===== src/rtl/tenthirty_core_multi.sv =====
// Ten-and-a-half round engine for NUM_PLAYERS players plus an auto-playing dealer.
// Define TENTHIRTY_AUTOSTAND_EN to end a player's turn automatically on exactly 21 half-points.
module tenthirty_lane #(
    parameter int CW        = 3,
    parameter int MAX_CARDS = 5
) (
    input  logic [5:0]    p_score,
    input  logic [CW-1:0] p_cnt,
    input  logic [5:0]    d_score,
    output logic [1:0]    res
);
    always_comb begin
        if (p_score > 6'd21)                res = 2'b10;
        else if (p_cnt == CW'(MAX_CARDS))   res = 2'b01;
        else if (d_score > 6'd21)           res = 2'b01;
        else if (p_score > d_score)         res = 2'b01;
        else if (p_score == d_score)        res = 2'b11;
        else                                res = 2'b10;
    end
endmodule

module tenthirty_core_multi #(
    parameter int NUM_PLAYERS  = 1,
    parameter int MAX_CARDS    = 5,
    parameter int DIV_BIT      = 4,
    parameter int DEALER_STAND = 14,
    localparam int PW = (NUM_PLAYERS > 1) ? $clog2(NUM_PLAYERS) : 1
) (
    input  logic                     clk,
    input  logic                     rst_n,
    input  logic                     btn_m,
    input  logic                     btn_r,
    input  logic [3:0]               card_val,
    input  logic                     card_ack,
    output logic                     card_req,
    output logic [PW-1:0]            cur_player,
    output logic                     dealer_turn,
    output logic [6*NUM_PLAYERS-1:0] player_score,
    output logic [5:0]               dealer_score,
    output logic [2*NUM_PLAYERS-1:0] result,
    output logic                     result_valid,
    output logic [2:0]               led
);
    localparam int CW = $clog2(MAX_CARDS + 1);

    typedef enum logic [2:0] {IDLE, REQ, EVAL, PLAY, RESULT} state_t;
    state_t state;

    logic [DIV_BIT:0]                   div_cnt;
    logic                               bm_prev, br_prev;
    logic [NUM_PLAYERS-1:0][5:0]        p_score;
    logic [NUM_PLAYERS-1:0][CW-1:0]     p_cnt;
    logic [5:0]                         d_score;
    logic [CW-1:0]                      d_cnt;
    logic [NUM_PLAYERS-1:0][1:0]        res_w;
    logic [5:0]                         card_pts, tgt_score;
    logic [CW-1:0]                      tgt_cnt;
    logic                               card_ok, p_done, d_done, next_pl;

    wire tick   = &div_cnt;
    wire m_edge = tick & btn_m & ~bm_prev;
    wire r_edge = tick & btn_r & ~br_prev;

    assign player_score = p_score;
    assign dealer_score = d_score;

    always_comb begin
        card_pts = 6'd0;
        card_ok  = 1'b0;
        if (card_val >= 4'd1 && card_val <= 4'd10) begin
            card_pts = {1'b0, card_val, 1'b0};
            card_ok  = 1'b1;
        end else if (card_val >= 4'd11 && card_val <= 4'd13) begin
            card_pts = 6'd1;
            card_ok  = 1'b1;
        end
    end

    // Hand currently being dealt to: dealer once dealer_turn is set, else cur_player.
    always_comb begin
        tgt_score = d_score;
        tgt_cnt   = d_cnt;
        if (!dealer_turn)
            for (int i = 0; i < NUM_PLAYERS; i++)
                if (cur_player == PW'(i)) begin
                    tgt_score = p_score[i];
                    tgt_cnt   = p_cnt[i];
                end
    end

    always_comb begin
        p_done = (tgt_score > 6'd21) || (tgt_cnt == CW'(MAX_CARDS));
`ifdef TENTHIRTY_AUTOSTAND_EN
        p_done = p_done || (tgt_score == 6'd21);
`endif
        d_done  = (tgt_score > 6'd21) || (tgt_cnt == CW'(MAX_CARDS)) ||
                  (tgt_score >= 6'(DEALER_STAND));
        next_pl = ((state == EVAL) && !dealer_turn && p_done) || ((state == PLAY) && r_edge);
    end

    for (genvar g = 0; g < NUM_PLAYERS; g++) begin : g_lane
        tenthirty_lane #(.CW(CW), .MAX_CARDS(MAX_CARDS)) u_lane (
            .p_score (p_score[g]),
            .p_cnt   (p_cnt[g]),
            .d_score (d_score),
            .res     (res_w[g])
        );
    end

    always_ff @(posedge clk) begin
        if (!rst_n) begin
            state        <= IDLE;
            div_cnt      <= '0;
            bm_prev      <= 1'b0;
            br_prev      <= 1'b0;
            p_score      <= '0;
            p_cnt        <= '0;
            d_score      <= '0;
            d_cnt        <= '0;
            result       <= '0;
            result_valid <= 1'b0;
            led          <= 3'b000;
            card_req     <= 1'b0;
            cur_player   <= '0;
            dealer_turn  <= 1'b0;
        end else begin
            div_cnt <= div_cnt + 1'b1;
            if (tick) begin
                bm_prev <= btn_m;
                br_prev <= btn_r;
            end
            if (next_pl) begin
                if (int'(cur_player) < NUM_PLAYERS - 1) cur_player <= cur_player + 1'b1;
                else                                    dealer_turn <= 1'b1;
                card_req <= 1'b1;
                state    <= REQ;
            end else begin
                case (state)
                    IDLE, RESULT: if (m_edge) begin
                        p_score      <= '0;
                        p_cnt        <= '0;
                        d_score      <= '0;
                        d_cnt        <= '0;
                        result       <= '0;
                        result_valid <= 1'b0;
                        led          <= 3'b000;
                        cur_player   <= '0;
                        dealer_turn  <= 1'b0;
                        card_req     <= 1'b1;
                        state        <= REQ;
                    end
                    // Out-of-range ranks are swallowed; card_req stays up for a real card.
                    REQ: if (card_ack && card_ok) begin
                        if (dealer_turn) begin
                            d_score <= d_score + card_pts;
                            d_cnt   <= d_cnt + 1'b1;
                        end else begin
                            for (int i = 0; i < NUM_PLAYERS; i++)
                                if (cur_player == PW'(i)) begin
                                    p_score[i] <= p_score[i] + card_pts;
                                    p_cnt[i]   <= p_cnt[i] + 1'b1;
                                end
                        end
                        card_req <= 1'b0;
                        state    <= EVAL;
                    end
                    EVAL: if (!dealer_turn) begin
                        state <= PLAY;
                    end else if (d_done) begin
                        result       <= res_w;
                        result_valid <= 1'b1;
                        dealer_turn  <= 1'b0;
                        case (res_w[0])
                            2'b01:   led <= 3'b100;
                            2'b11:   led <= 3'b010;
                            2'b10:   led <= 3'b001;
                            default: led <= 3'b000;
                        endcase
                        state <= RESULT;
                    end else begin
                        card_req <= 1'b1;
                        state    <= REQ;
                    end
                    PLAY: if (m_edge) begin
                        card_req <= 1'b1;
                        state    <= REQ;
                    end
                    default: state <= IDLE;
                endcase
            end
        end
    end
endmodule

===== config.mk =====
export PLATFORM = asap7
export DESIGN_NAME = tenthirty_core_multi
export DESIGN_NICKNAME = d
export VERILOG_FILES = /design/src/rtl/tenthirty_core_multi.sv
export SDC_FILE = /design/constraint.sdc
export NUM_CORES = 1
export LEC_CHECK = 0
export ABC_AREA = 1
export BUFFER_PORTS_ARGS = -buffer_cell BUFx2_ASAP7_75t_R
export CAP_MARGIN = 20
export CORE_ASPECT_RATIO = 1.1
export CORE_MARGIN = 1
export CORE_UTILIZATION = 36
export CORNER = TC
export CTS_BUF_LIST = BUFx8_ASAP7_75t_R BUFx16f_ASAP7_75t_R
export CTS_CLUSTER_SIZE = 24
export DETAILED_ROUTE_END_ITERATION = 8
export GPL_TIMING_DRIVEN = 0
export PLACE_DENSITY = 0.56
export SETUP_SLACK_MARGIN = 2.0
export SYNTH_ARGS = -nofsm -noshare
export SYNTH_HDL_FRONTEND = slang
export SYNTH_SLANG_ARGS = --single-unit

===== constraint.sdc =====
# times in ps, capacitances in fF
create_clock -name clk -period 430 [get_ports clk]
set_input_delay 21.5 -clock clk [delete_from_list [all_inputs] [get_ports clk]]
set_output_delay 21.5 -clock clk [all_outputs]
set_load 10 [all_outputs]

### Word level (Yosys, flattened, before mapping)

Index checks and enable logic that the tools add are counted.

| cells by class | value |
|---|---|
| $add $sub $neg | 5 |
| $mul | 0 |
| divide/modulo/power cells | 0 |
| $lt $le $gt $ge | 9 |
| eq/ne operators | 22 |
| shift operators | 0 |
| muxes and demuxes | 53 |
| bitwise gates (word level) | 8 |
| reduce and logical (&&, ||, !) cells | 26 |

Operators by type and width:

| kind | number |
|---|---|
| two-way mux 3 bit | 12 |
| two-way mux 6 bit | 6 |
| AND reduction 5 bit | 5 |
| one-hot mux 6 bit (2 select lines) | 2 |
| > comparator 6 x 5 -> 1 bit, second input constant | 3 |
| one-hot mux 3 bit (2 select lines) | 3 |
| one-hot mux 3 bit (3 select lines) | 2 |
| two-way mux 1 bit | 16 |
| two-way mux 2 bit | 7 |
| adder 6 bit | 2 |
| != test 2 bit, second input constant | 6 |
| != test 3 bit, second input constant | 4 |
| == test 3 bit, second input constant | 3 |
| <= comparator 4 bit, second input constant | 2 |
| adder 3 x 1 -> 3 bit, second input constant | 2 |
| == test 3 x 2 -> 1 bit, second input constant | 2 |
| == test 6 bit | 1 |
| >= comparator 6 x 4 -> 1 bit, second input constant | 1 |
| > comparator 6 bit | 1 |
| logical AND 1 bit | 6 |
| AND reduction 2 bit | 3 |
| adder 5 x 1 -> 5 bit, second input constant | 1 |
| two-way mux 5 bit | 1 |
| bitwise AND 1 bit | 4 |
| other kinds (19) | 28 |

| word-level totals | value |
|---|---|
| bits in registers | 36 |
| bits in latches | 0 |
| memory bits (writable) | 0 |
| memory bits (read-only) | 0 |
| bits of input ports | 9 |
| memories kept | 0 |

### Logic depth before layout (Yosys ltp)

Gate-level depths: netlist of run 1.

| logic depth | value |
|---|---|
| depth in word-level cells | 11 |
| mapped depth | 12 |
| gate-level depth less buffers | 11 |

### By module

Synthesis of run 1 repeated with hierarchy kept, for this count alone.

| second synthesis, totals | value |
|---|---|
| cells, all modules | 402 |
| area, all modules | 45.490 µm² |

Modules (own cells, without submodules):

| module | times used | cells each | area each (µm²) |
|---|---|---|---|
| tenthirty_core_multi | 1 | 356 | 40.984 |
| tenthirty_lane | 1 | 46 | 4.505 |

### Worst setup path after synthesis of run 1

OpenSTA, ideal clock, no wires.

| timing | value |
|---|---|
| kind | register to register |
| from | register d_score[3] (netlist: dealer_score[3]) |
| to | register d_score[1] (netlist: dealer_score[1]) |
| arrival | 299.7 ps |
| setup slack | 108.8 ps |
| stages on the path, launching flop included | 11 |
| buffers on the path | 0 |
| clock period less this slack | 321.2 ps |
| cell sequence | DFFHQNx1 > INVx2 > OAI21x1 > AOI21x1 > OAI21x1 > NAND2x2 > NOR2x2 > NAND2x2 > NOR2x2 > NAND2x1 > AOI21x1 |

| on the way | value |
|---|---|
| word-level cells in the longest chain between the ends | 7 |

Ends and longest elaborated chain:

| item | line | RTL |
|---|---|---|
| from (decl) | 53 | `logic [5:0] d_score;` |
| from (signal assigned) | 155 | `d_score <= d_score + card_pts;` |
| two-way mux 6 bit | 83 | `if (!dealer_turn)` |
| > comparator 6 x 5 -> 1 bit | 92 | `p_done = (tgt_score > 6'd21) \|\| (tgt_cnt == CW'(MAX_CARDS));` |
| logical OR 1 bit | 92 |  |
| logical AND 1 bit | 98 | `next_pl = ((state == EVAL) && !dealer_turn && p_done) \|\| ((state == PLAY) && r_edge);` |
| logical OR 1 bit | 98 |  |
| NOT 1 bit (no source line) | -- |  |
| AND reduction 5 bit (no source line) | -- |  |

No other way between the ends.
A chain may end at the register's enable or synchronous reset.

### Worst setup path after layout of run 1

| timing | value |
|---|---|
| from | register div_cnt[0] |
| to | register p_score (netlist bit player_score[1]) |

| on the way | value |
|---|---|
| word-level cells in the longest chain between the ends | 7 |

Ends and longest elaborated chain:

| item | line | RTL |
|---|---|---|
| from (decl) | 49 | `logic [DIV_BIT:0] div_cnt;` |
| from (signal assigned) | 127 | `div_cnt <= div_cnt + 1'b1;` |
| AND reduction 5 bit * | 60 | `wire tick = &div_cnt;` |
| bitwise AND 1 bit (2 in series) | 62 | `wire r_edge = tick & btn_r & ~br_prev;` |
| logical AND 1 bit | 98 |  |
| logical OR 1 bit | 98 |  |
| NOT 1 bit (no source line) | -- |  |
| AND reduction 5 bit (no source line) * | -- |  |
| to (signal, indexed assignment) | 160 | `p_score[i] <= p_score[i] + card_pts;` |
| to (decl) | 51 | `logic [NUM_PLAYERS-1:0][5:0] p_score;` |

Mark *: on every way between the ends. The rest lies on a longest branch, timed or not.

==> results of run 1 <==
-- flip-flops by register name (all words and copies together), names as in the netlist --
register      flops
bm_prev           1
br_prev           1
card_req          1
d_cnt             3
dealer_score      6
dealer_turn       1
div_cnt           5
led               3
p_cnt             3
player_score      6
result            2
result_valid      1
state             3
-- kinds of logic (layout without fill, tap and decap cells) --
| group | Yosys count | after routing | synth area share |
|---|---|---|---|
| other | 1 | 1 | 0.00107 |
| AOI/OAI and AO/OA | 88 | 88 | 0.242 |
| buffers and inverters | 59 | 96 | 0.0842 |
| and+or+nand+nor | 128 | 128 | 0.322 |
| DFF | 36 | 36 | 0.258 |
| adders and majority gates | 8 | 8 | 0.0330 |
| xor gates and xnor gates | 15 | 15 | 0.0591 |
-- per-layer routing --
layer | routed length [um] | global-route usage | vias to the layer above | share of wire
M1 | - | - | 1142 | -
M2 | 311 | 0.135 | 1465 | 0.42
M3 | 386 | 0.124 | 88 | 0.52
M4 | 32 | 0.0120 | 19 | 0.043
M5 | 18 | 0.0157 | 0 | 0.024
M6 | 0 | 0 | 0 | 0
M7 | 0 | 0 | - | 0
-- power by group --
part	internal, uW	total [uW]	leakage [uW]	switching, uW
Sequential	104	107	0.00790	3.51
Combinational	20.5	56.9	0.0349	36.3
Clock	42.3	81.3	0.00142	39.1
Total	167	246	0.0442	78.9
-- critical path, delay by kind of cell, from the launching register on --
| kind | cells | cell delay, ps |
|---|---|---|
| AOI/OAI and AO/OA | 1 | 13 |
| DFF | 1 | 71 |
| and+or+nand+nor | 9 | 233 |
-- synthesized netlist by cell type, types with 2 or more instances --
cell / count / area, um^2
NOR3x1: 2 / 0.321
OAI21x1: 18 / 2.10
OA21x2: 15 / 1.53
INVx2: 4 / 0.233
MAJx2: 4 / 0.525
BUFx2: 7 / 0.510
INVx1: 41 / 1.79
AND3x1: 10 / 0.875
XNOR2x2: 5 / 0.802
FAx1: 4 / 0.816
AO21x1: 16 / 1.40
OR3x1: 7 / 0.612
NAND3x1: 12 / 1.92
XOR2x2: 10 / 1.60
NOR2x2: 4 / 0.583
AOI21x1: 32 / 3.73
AND2x2: 15 / 1.31
NOR2x1: 23 / 2.01
NAND2x1: 46 / 4.02
DFFHQNx1: 36 / 10.5
INVx3: 3 / 0.219
NAND2x2: 4 / 0.583
-- area by class of cell --
type,count,area share
plain buffers,9,0.0205
clock buffers,5,0.0189
clock inverters,3,0.00472
inverters,50,0.0535
multi-input cells,239,0.577
flip-flops and latches,36,0.227
well taps,82,0.0516
tie cells,1,0.000945
repair buffers,29,0.0457
-- final timing paths --
path                    from  depth (start not counted)         endpoint
setup / recovery  div_cnt[0]                         10  player_score[1]
hold / removal         rst_n                          3       div_cnt[4]
setup reg to reg  div_cnt[0]                         10  player_score[1]
hold reg to reg       led[1]                          2           led[1]
-- stage by stage --
step	hold slack [ps]	utilization	cell area [um^2]	cells	worst slack, ps
6_report	12.8	0.414	46.3	454	94.2
5_1_grt	13.1	0.414	46.3	454	75.1
4_1_cts	12.5	0.414	46.3	454	91.6
3_5_place_dp	48.5	0.404	45.1	445	90.5
3_3_place_gp	48.7	0.404	45.1	445	92.8
2_1_floorplan	24.7	-	40.7	335	109
==> out/qor.txt, run 1 <==
Initial Utilization - 0.364
Fin crit share - 0.781
Crit path cell chain - NOR2x2 -> NAND3x2 -> NOR2x1 -> NAND3x1 -> NAND2x2 -> NOR2x2 -> NAND2x2 -> NOR2x2 -> NAND2x1 -> AOI21x1
Pwr per Cell Area - 5300 nW/um^2
Total number of vias - 2714
Largest net degree at the start of global routing - 13
Final setup TNS - 0 ps
Post-CTS Setup Bufs - 0
CP max FO - 6
DRC violations left - 0
Asr flop ratio synth - 0
IO Count - 30
Cts repair resizes - 0
Most common cell after layout, fill and taps aside - NAND2x1
Multi-input combinational cell area - 26.7 um^2
Crit path kind - register to register
Sink Count - 36
Filler Cell Count - 595
Antenna viol nets, final - 0
Synth warn - 1
Slowest stage delay, CP - 71 ps
Max_cap viols - 0
Leak Pwr - 0.0442 uW
Mean Syn Cell Area - 0.122 um^2
Synth Flop Type - DFFHQNx1
Fmax - 2980 MHz
Die height - 13.2 um
Count of pins over their slew limit - 0
Root buffer cell - BUFx8
GRT overflow - 0
Commonest cells after routing, fill and taps aside - NAND2x1, INVx1, BUFx2, DFFHQNx1, AOI21x1
Pwr Total - 246 uW
Critical path capture point type - register
R2R Setup Slk - 94 ps
Final setup violation count - 0
Die Area - 160 um^2
First-pass GRT wire length - 1250 um
FF+latch area - 10.5 um^2
RD Place Congestion - 0.546
Crit path top cell by count - NOR2x2
Post-layout min period - 336 ps
Cell count after synthesis - 335
Number of I/O port buffers - 28
Slew headroom - 0.738
Sequential share of the synthesized area - 0.258
Maximum VDD drop - 1.60 mV
Clk buf depth - 2
H-tree depth - 2
Mapped Area - 40.7 um^2
Hold_buf cts - 1
Vias in the first global route - 2597
Status - finished, final reports clean
Layout area overhead - 13.8%
Synth cell types - 39
Syn_nets - 348
DRT Pass-1 Iters - 4
Ant diodes - 0
Skew final - 2.72 ps
GRT Total Usage - 0.0593
Via density - 5.98
DP HPWL - 614 um
Critical path's slowest cell - DFFHQNx1
Share of cells above drive strength 1 - 0.317
Post-Route WL - 749 um
CTS clk-pin slew, worst paths - 17 ps
Hold crit path type - primary input to register
CTS tree - done
Core area - 112 um^2
Chip Width - 12.1 um
Worst Max-Slew Pin Slew - 83.9 ps
Startpoint types - register
Critical Path AT - 370 ps
Worst-Skew Late Latency - 48 ps
Final Hold Fails - 0
WP data required - 464 ps
RSZ-0062 raised after global routing - false
WL/cell - 1.65 um
Synthesized flop and latch total - 36
FP Rows - 41
Initial drt markers - 49
Final net count - 384
Number of CTS-inserted buffers - 5
Note: power is estimated with default switching activity, not from simulation.
==> inputs of run 2 (changes only) <==
clock period = 330 ps   (was 430 ps; I/O delays follow)
==> run 2 against run 1 <==
  * Die area stayed put
  * Wire length increased by 2.0%
  * Non-clock buffer count up 14
  * Flip-flop and latch count stayed put
  * Count of clock-buffer cells in the layout unchanged
  * Largest power group unchanged
==> out/qor.txt, run 2 (synthesized netlist as in run 1, its figures left out) <==
Status - finished, final reports clean
DP HPWL - 614 um (unchanged)
Critical Path AT - 353 ps (-17 ps)
Pwr per Cell Area - 6950 nW/um^2 (+31%)
M4 wire len - 32 um (unchanged)
CP max FO - 8 (+2)
Count of pins over their slew limit - 0 (unchanged)
Worst-Skew Late Latency - 48 ps (about the same)
Final Hold Fails - 0 (unchanged)
Die Area - 160 um^2 (unchanged)
Sink Count - 36 (unchanged)
M3 WL - 398 um (+3.1%)
Via density - 5.91 (-1.1%)
Layout area overhead - 18.2%
Fin crit share - 0.965 (+0.184)
GRT Total Usage - 0.0595 (+0.000216)
Critical path capture point type - register
GRT overflow - 0 (unchanged)
Skew final - 2.58 ps (-0.145 ps)
Max_cap viols - 0 (unchanged)
Clk buf depth - 2 (unchanged)
Post-Route WL - 764 um (+2.0%)
DRC violations left - 0 (unchanged)
WP data required - 364 ps (-100 ps)
R2R Setup Slk - 11 ps (-83 ps)
Worst R2R Start - state[1]
CTS tree - done
FP Rows - 41 (unchanged)
Initial Utilization - 0.364 (unchanged)
Worst Max-Slew Pin Slew - 77.0 ps (-6.90 ps)
Die height - 13.2 um (unchanged)
Crit path kind - register to register
Fin area - 48.1 um^2 (+3.9%)
Initial drt markers - 41 (-16%)
WP buf/inv - 5 (+5)
Startpoint types - register
Placed cell area - 45.1 um^2 (unchanged)
Register-to-Register Path Depth - 11 (+1)
Fmax - 3140 MHz (+5.4%)
Hold crit path type - primary input to register
R2R Path End - dealer_score[2]
Total number of vias - 2767 (+2.0%)
Critical path's slowest cell - DFFHQNx1
Number of CTS-inserted buffers - 5 (unchanged)
Crit path cell chain - BUFx3 -> AND3x1 -> BUFx8 -> INVx5 -> OAI21x1 -> BUFx6f -> NOR2x2 -> NAND2x2 -> BUFx3 -> NAND2x1 -> AOI21x1
Min-delay src - rst_n
CP top delay family - buffers and inverters
Share of cells above drive strength 1 - 0.352 (+0.0351)
Maximum VDD drop - 2.19 mV (+36%)
Levels on crit path - 11 (+1)
Vias in the first global route - 2627 (+1.2%)
Critical Path End - dealer_score[2]
Final WS setup - 11.4 ps (-82.7 ps)
Leak Pwr - 0.0477 uW (+7.9%)
Root buffer cell - BUFx8
Slowest stage delay, CP - 66 ps (-5 ps)
First-pass GRT wire length - 1250 um (+0.56%)
Chip Width - 12.1 um (unchanged)
Commonest cells after routing, fill and taps aside - NAND2x1, INVx1, BUFx2, DFFHQNx1, AOI21x1
Core area - 112 um^2 (unchanged)
IO Count - 30 (unchanged)
Ant diodes - 0 (unchanged)
Setup crit start - state[1]
Setup WS pre-CTS - -9.46 ps (-100 ps)
CTS clk-pin slew, worst paths - 17 ps (about the same)
H-tree depth - 2 (unchanged)
WL/cell - 1.63 um (-1.0%)
Final setup violation count - 0 (unchanged)
DRT Pass-1 Iters - 2 (-2)
Most common cell after layout, fill and taps aside - NAND2x1
Number of I/O port buffers - 28 (unchanged)
Antenna viol nets, final - 0 (unchanged)
RSZ-0062 raised after global routing - false
Final net count - 398 (+3.6%)
Post-layout min period - 319 ps (-17.3 ps)
Largest net degree at the start of global routing - 13 (unchanged)
Slew headroom - 0.759 (+0.0216)
M2 Wirelength - 314 um (+0.96%)
RD Place Congestion - 0.546 (unchanged)
Crit path top cell by count - BUFx3
-- run 2: worst min-delay path, stage by stage --
cell and delay [ps]:
BUFx2 15, BUFx2 21, AND3x1 17
-- run 2: report_power, final --
part	leakage [uW]	switching, uW	internal (uW)	total, uW
Combinational	0.0383	51.0	38.1	89.1
Sequential	0.00790	4.24	135	140
Clock	0.00142	50.9	55.1	106
-- run 2: through the flow --
step / power, uW / hold slack, ps / TNS (ps) / std cells / util
finish: 335 / 7.56 / 0 / 468 / 0.430
global route: 345 / 8.03 / 0 / 468 / 0.430
detailed placement: 219 / 43.5 / -58.9 / 445 / 0.404
global placement: 219 / 43.7 / -35.8 / 445 / 0.404
CTS: 327 / 7.51 / 0 / 458 / 0.418
floorplan: 208 / 19.7 / 0 / 335 / -
-- run 2: cell type report --
class / instances / area, um^2
fillers: 606 / 63.7
multi-input cells: 239 / 27.1
flip-flops and latches: 36 / 10.5
repair buffers: 43 / 3.57
inverters: 50 / 2.49
well taps: 82 / 2.39
plain buffers: 9 / 0.948
clock buffers: 5 / 0.875
clock inverters: 3 / 0.219
tie cells: 1 / 0.0437
-- run 2: metal layers --
metal	vias to the layer above	global-route usage	share of wire
M1	1168	-	-
M2	1501	0.135	0.41
M3	79	0.126	0.52
M4	19	0.0120	0.042
M5	0	0.0157	0.024
M6	0	0	0
M7	-	0	0
-- run 2: worst min-delay path by stage --
stage | endpoint | depth (start not counted)
floorplan | div_cnt[4] | 1
global placement | div_cnt[4] | 2
detailed placement | div_cnt[4] | 2
CTS | div_cnt[4] | 3
global route | bm_prev | 3
finish | div_cnt[4] | 3
-- run 2: timing repair --
action | 4_1_cts | 5_1_grt
endpoints found under the hold margin | 1 | 0
pin swaps | 2 | 7
setup endpoints to repair | 9 | 12
resized for setup | 0 | 5
hold buffers | 1 | 0
gates cloned | 0 | 0
setup buffers | 4 | 10
==> inputs of run 3 (changes only) <==
CTS_CLUSTER_SIZE = 14   (was 24)
PLACE_DENSITY = 0.57   (was 0.56)
clock period = 300 ps   (was 330 ps; I/O delays follow)
==> run 3 against run 2 <==
  * Core utilization is 2.7 points higher
  * Via count increased by 2.7%
  * Setup slack worse by 7.2 ps
  * Non-clock buffer count increased by 20
  * Hold slack lost 0.33 ps
  * Clock skew decreased by 0.29 ps
  * Die area stayed put
  * Sequential share of layout area down 1.2 points
  * Register-to-register slack got worse by 7 ps
  * Global-route usage rose by 0.27 points
  * Largest power group unchanged
==> out/qor.txt, run 3 (synthesized netlist as in run 1, its figures left out) <==
DP HPWL - 612 um (-0.33%)
Share of cells above drive strength 1 - 0.436 (+0.0836)
Final net count - 418 (+5.0%)
Antenna viol nets, final - 0 (unchanged)
Critical Path AT - 340 ps (-13 ps)
Maximum VDD drop - 3.50 mV (+60%)
Number of I/O port buffers - 28 (unchanged)
RSZ-0062 raised after global routing - true
Final setup violation count - 0 (unchanged)
Slowest stage delay, CP - 58 ps (-8 ps)
Sink Count - 36 (unchanged)
Root buffer cell - BUFx8
Pwr Total - 396 uW (+18%)
Post-Route WL - 790 um (+3.4%)
Filler-free cell count of the finished design - 488 (+4.3%)
Number of CTS-inserted buffers - 5 (unchanged)
Hold crit path type - primary input to register
Initial drt markers - 20 (-51%)
WP data required - 344 ps (-20 ps)
Chip Width - 12.1 um (unchanged)
Slew headroom - 0.756 (-0.00320)
H-tree depth - 2 (unchanged)
CP max FO - 6 (-2)
Skew final - 2.29 ps (-0.289 ps)
Critical path's slowest cell - DFFHQNx1
M4 GRT Util - 0.0117 (-0.000249)
Fin crit share - 0.986 (+0.0204)
Initial Utilization - 0.364 (unchanged)
CTS tree - done
Pwr per Cell Area - 7740 nW/um^2 (+11%)
Most common cell after layout, fill and taps aside - NAND2x1
Fmax - 3380 MHz (+7.7%)
Ant diodes - 0 (unchanged)
FP Rows - 41 (unchanged)
Max_cap viols - 0 (unchanged)
Finished Core Util - 0.457 (+0.0270)
GRT overflow - 0 (unchanged)
Layout area overhead - 25.6%
Total number of vias - 2843 (+2.7%)
CP top delay family - simple AND/OR/NAND/NOR gates
Count of pins over their slew limit - 0 (unchanged)
Commonest cells after routing, fill and taps aside - NAND2x1, BUFx2, DFFHQNx1
DRT Pass-1 Iters - 3 (+1)
Worst-Skew Late Latency - 48 ps (about the same)
First-pass GRT wire length - 1310 um (+4.2%)
WP buf/inv - 3 (-2)
GRT Total Usage - 0.0622 (+0.00271)
Post-Place Cells - 445 (unchanged)
Clk buf depth - 2 (unchanged)
Vias in the first global route - 2793 (+6.3%)
Crit path top cell by count - OAI21x1
Die Area - 160 um^2 (unchanged)
Crit path kind - register to register
Gr busiest metal - M2
Final Hold Fails - 0 (unchanged)
CTS clk-pin slew, worst paths - 16 ps (about the same)
Status - finished, final reports clean
Largest net degree at the start of global routing - 13 (unchanged)
DRC violations left - 0 (unchanged)
M3 GRT Util - 0.130 (+0.00487)
Critical path capture point type - register
RD Place Congestion - 0.543 (-0.53%)
IO Count - 30 (unchanged)
GRT M2 Usage - 0.142 (+0.00748)
Hold WS - 7.22 ps (-0.333 ps)
Via density - 5.83 (-1.5%)
Post-layout min period - 296 ps (-22.8 ps)
Core area - 112 um^2 (unchanged)
Final setup TNS - 0 ps (unchanged)
Leak Pwr - 0.0548 uW (+15%)
WL/cell - 1.62 um (-0.83%)
Crit path cell chain - BUFx12 -> INVx11 -> OAI21x1 -> NAND2x1 -> AOI21x1 -> OAI21x1 -> NAND2x2 -> BUFx6f -> NOR3x2 -> XNOR2x2 -> AND2x2
Die height - 13.2 um (unchanged)
Worst Max-Slew Pin Slew - 78.0 ps (+1.02 ps)
Startpoint types - register
==> run 3: cell types whose count changed in the layout (fill, tap and decap cells not counted), moves of 5 or more <==
cell,previous run,this run
INVx3,3,8
INVx1,41,32
NAND2x2,4,11
BUFx3,10,26
NAND2x1,46,39
==> run 3: what timing repair did <==
item	4_1_cts	5_1_grt
gates resized for setup	15	5
hold endpoints to repair	1	0
setup endpoints to repair	16	22
cloned	1	0
pin swaps	14	19
setup buffers	21	12
hold buffers	1	0
==> run 3: layer usage <==
metal / vias to the layer above / routed length [um]
M1: 1209 / -
M2: 1543 / 326
M3: 73 / 413
M4: 18 / 30
M5: 0 / 19
M6: 0 / 0
M7: - / 0
==> run 3: layout make-up <==
class | instances | area, um^2
fillers | 570 | 60.7
multi-input cells | 239 | 27.6
flip-flops and latches | 36 | 10.5
repair buffers | 63 | 5.57
inverters | 50 | 2.77
well taps | 82 | 2.39
clock buffers | 6 | 1.20
plain buffers | 9 | 0.933
clock inverters | 2 | 0.131
tie cells | 1 | 0.0437
==> run 3: worst paths after layout <==
check             slack, ps  depth (start not counted)         to        start
setup / recovery          4                         11   d_cnt[0]  dealer_turn
hold / removal            7                          3    bm_prev        btn_m
setup reg to reg          4                         11   d_cnt[0]  dealer_turn
hold reg to reg          67                          2  result[1]    result[1]
==> run 3: per-stage QoR <==
stage	area, um^2	setup slack [ps]
5_1_grt	51.1	-5.18
2_1_floorplan	41.0	-2.46
4_1_cts	49.9	2.31
3_3_place_gp	45.4	-31.2
6_report	51.1	4.28
3_5_place_dp	45.4	-33.6
==> run 3: report_power, final <==
part / internal, uW / switching (uW) / total (uW)
Clock: 81.5 / 55.2 / 137
Sequential: 149 / 4.87 / 154
Combinational: 46.5 / 58.6 / 105
Total: 277 / 119 / 396
==> run 3: worst min-delay path: stages <==
cell	delay [ps]
BUFx2	17
AO21x1	20
AND2x2	18
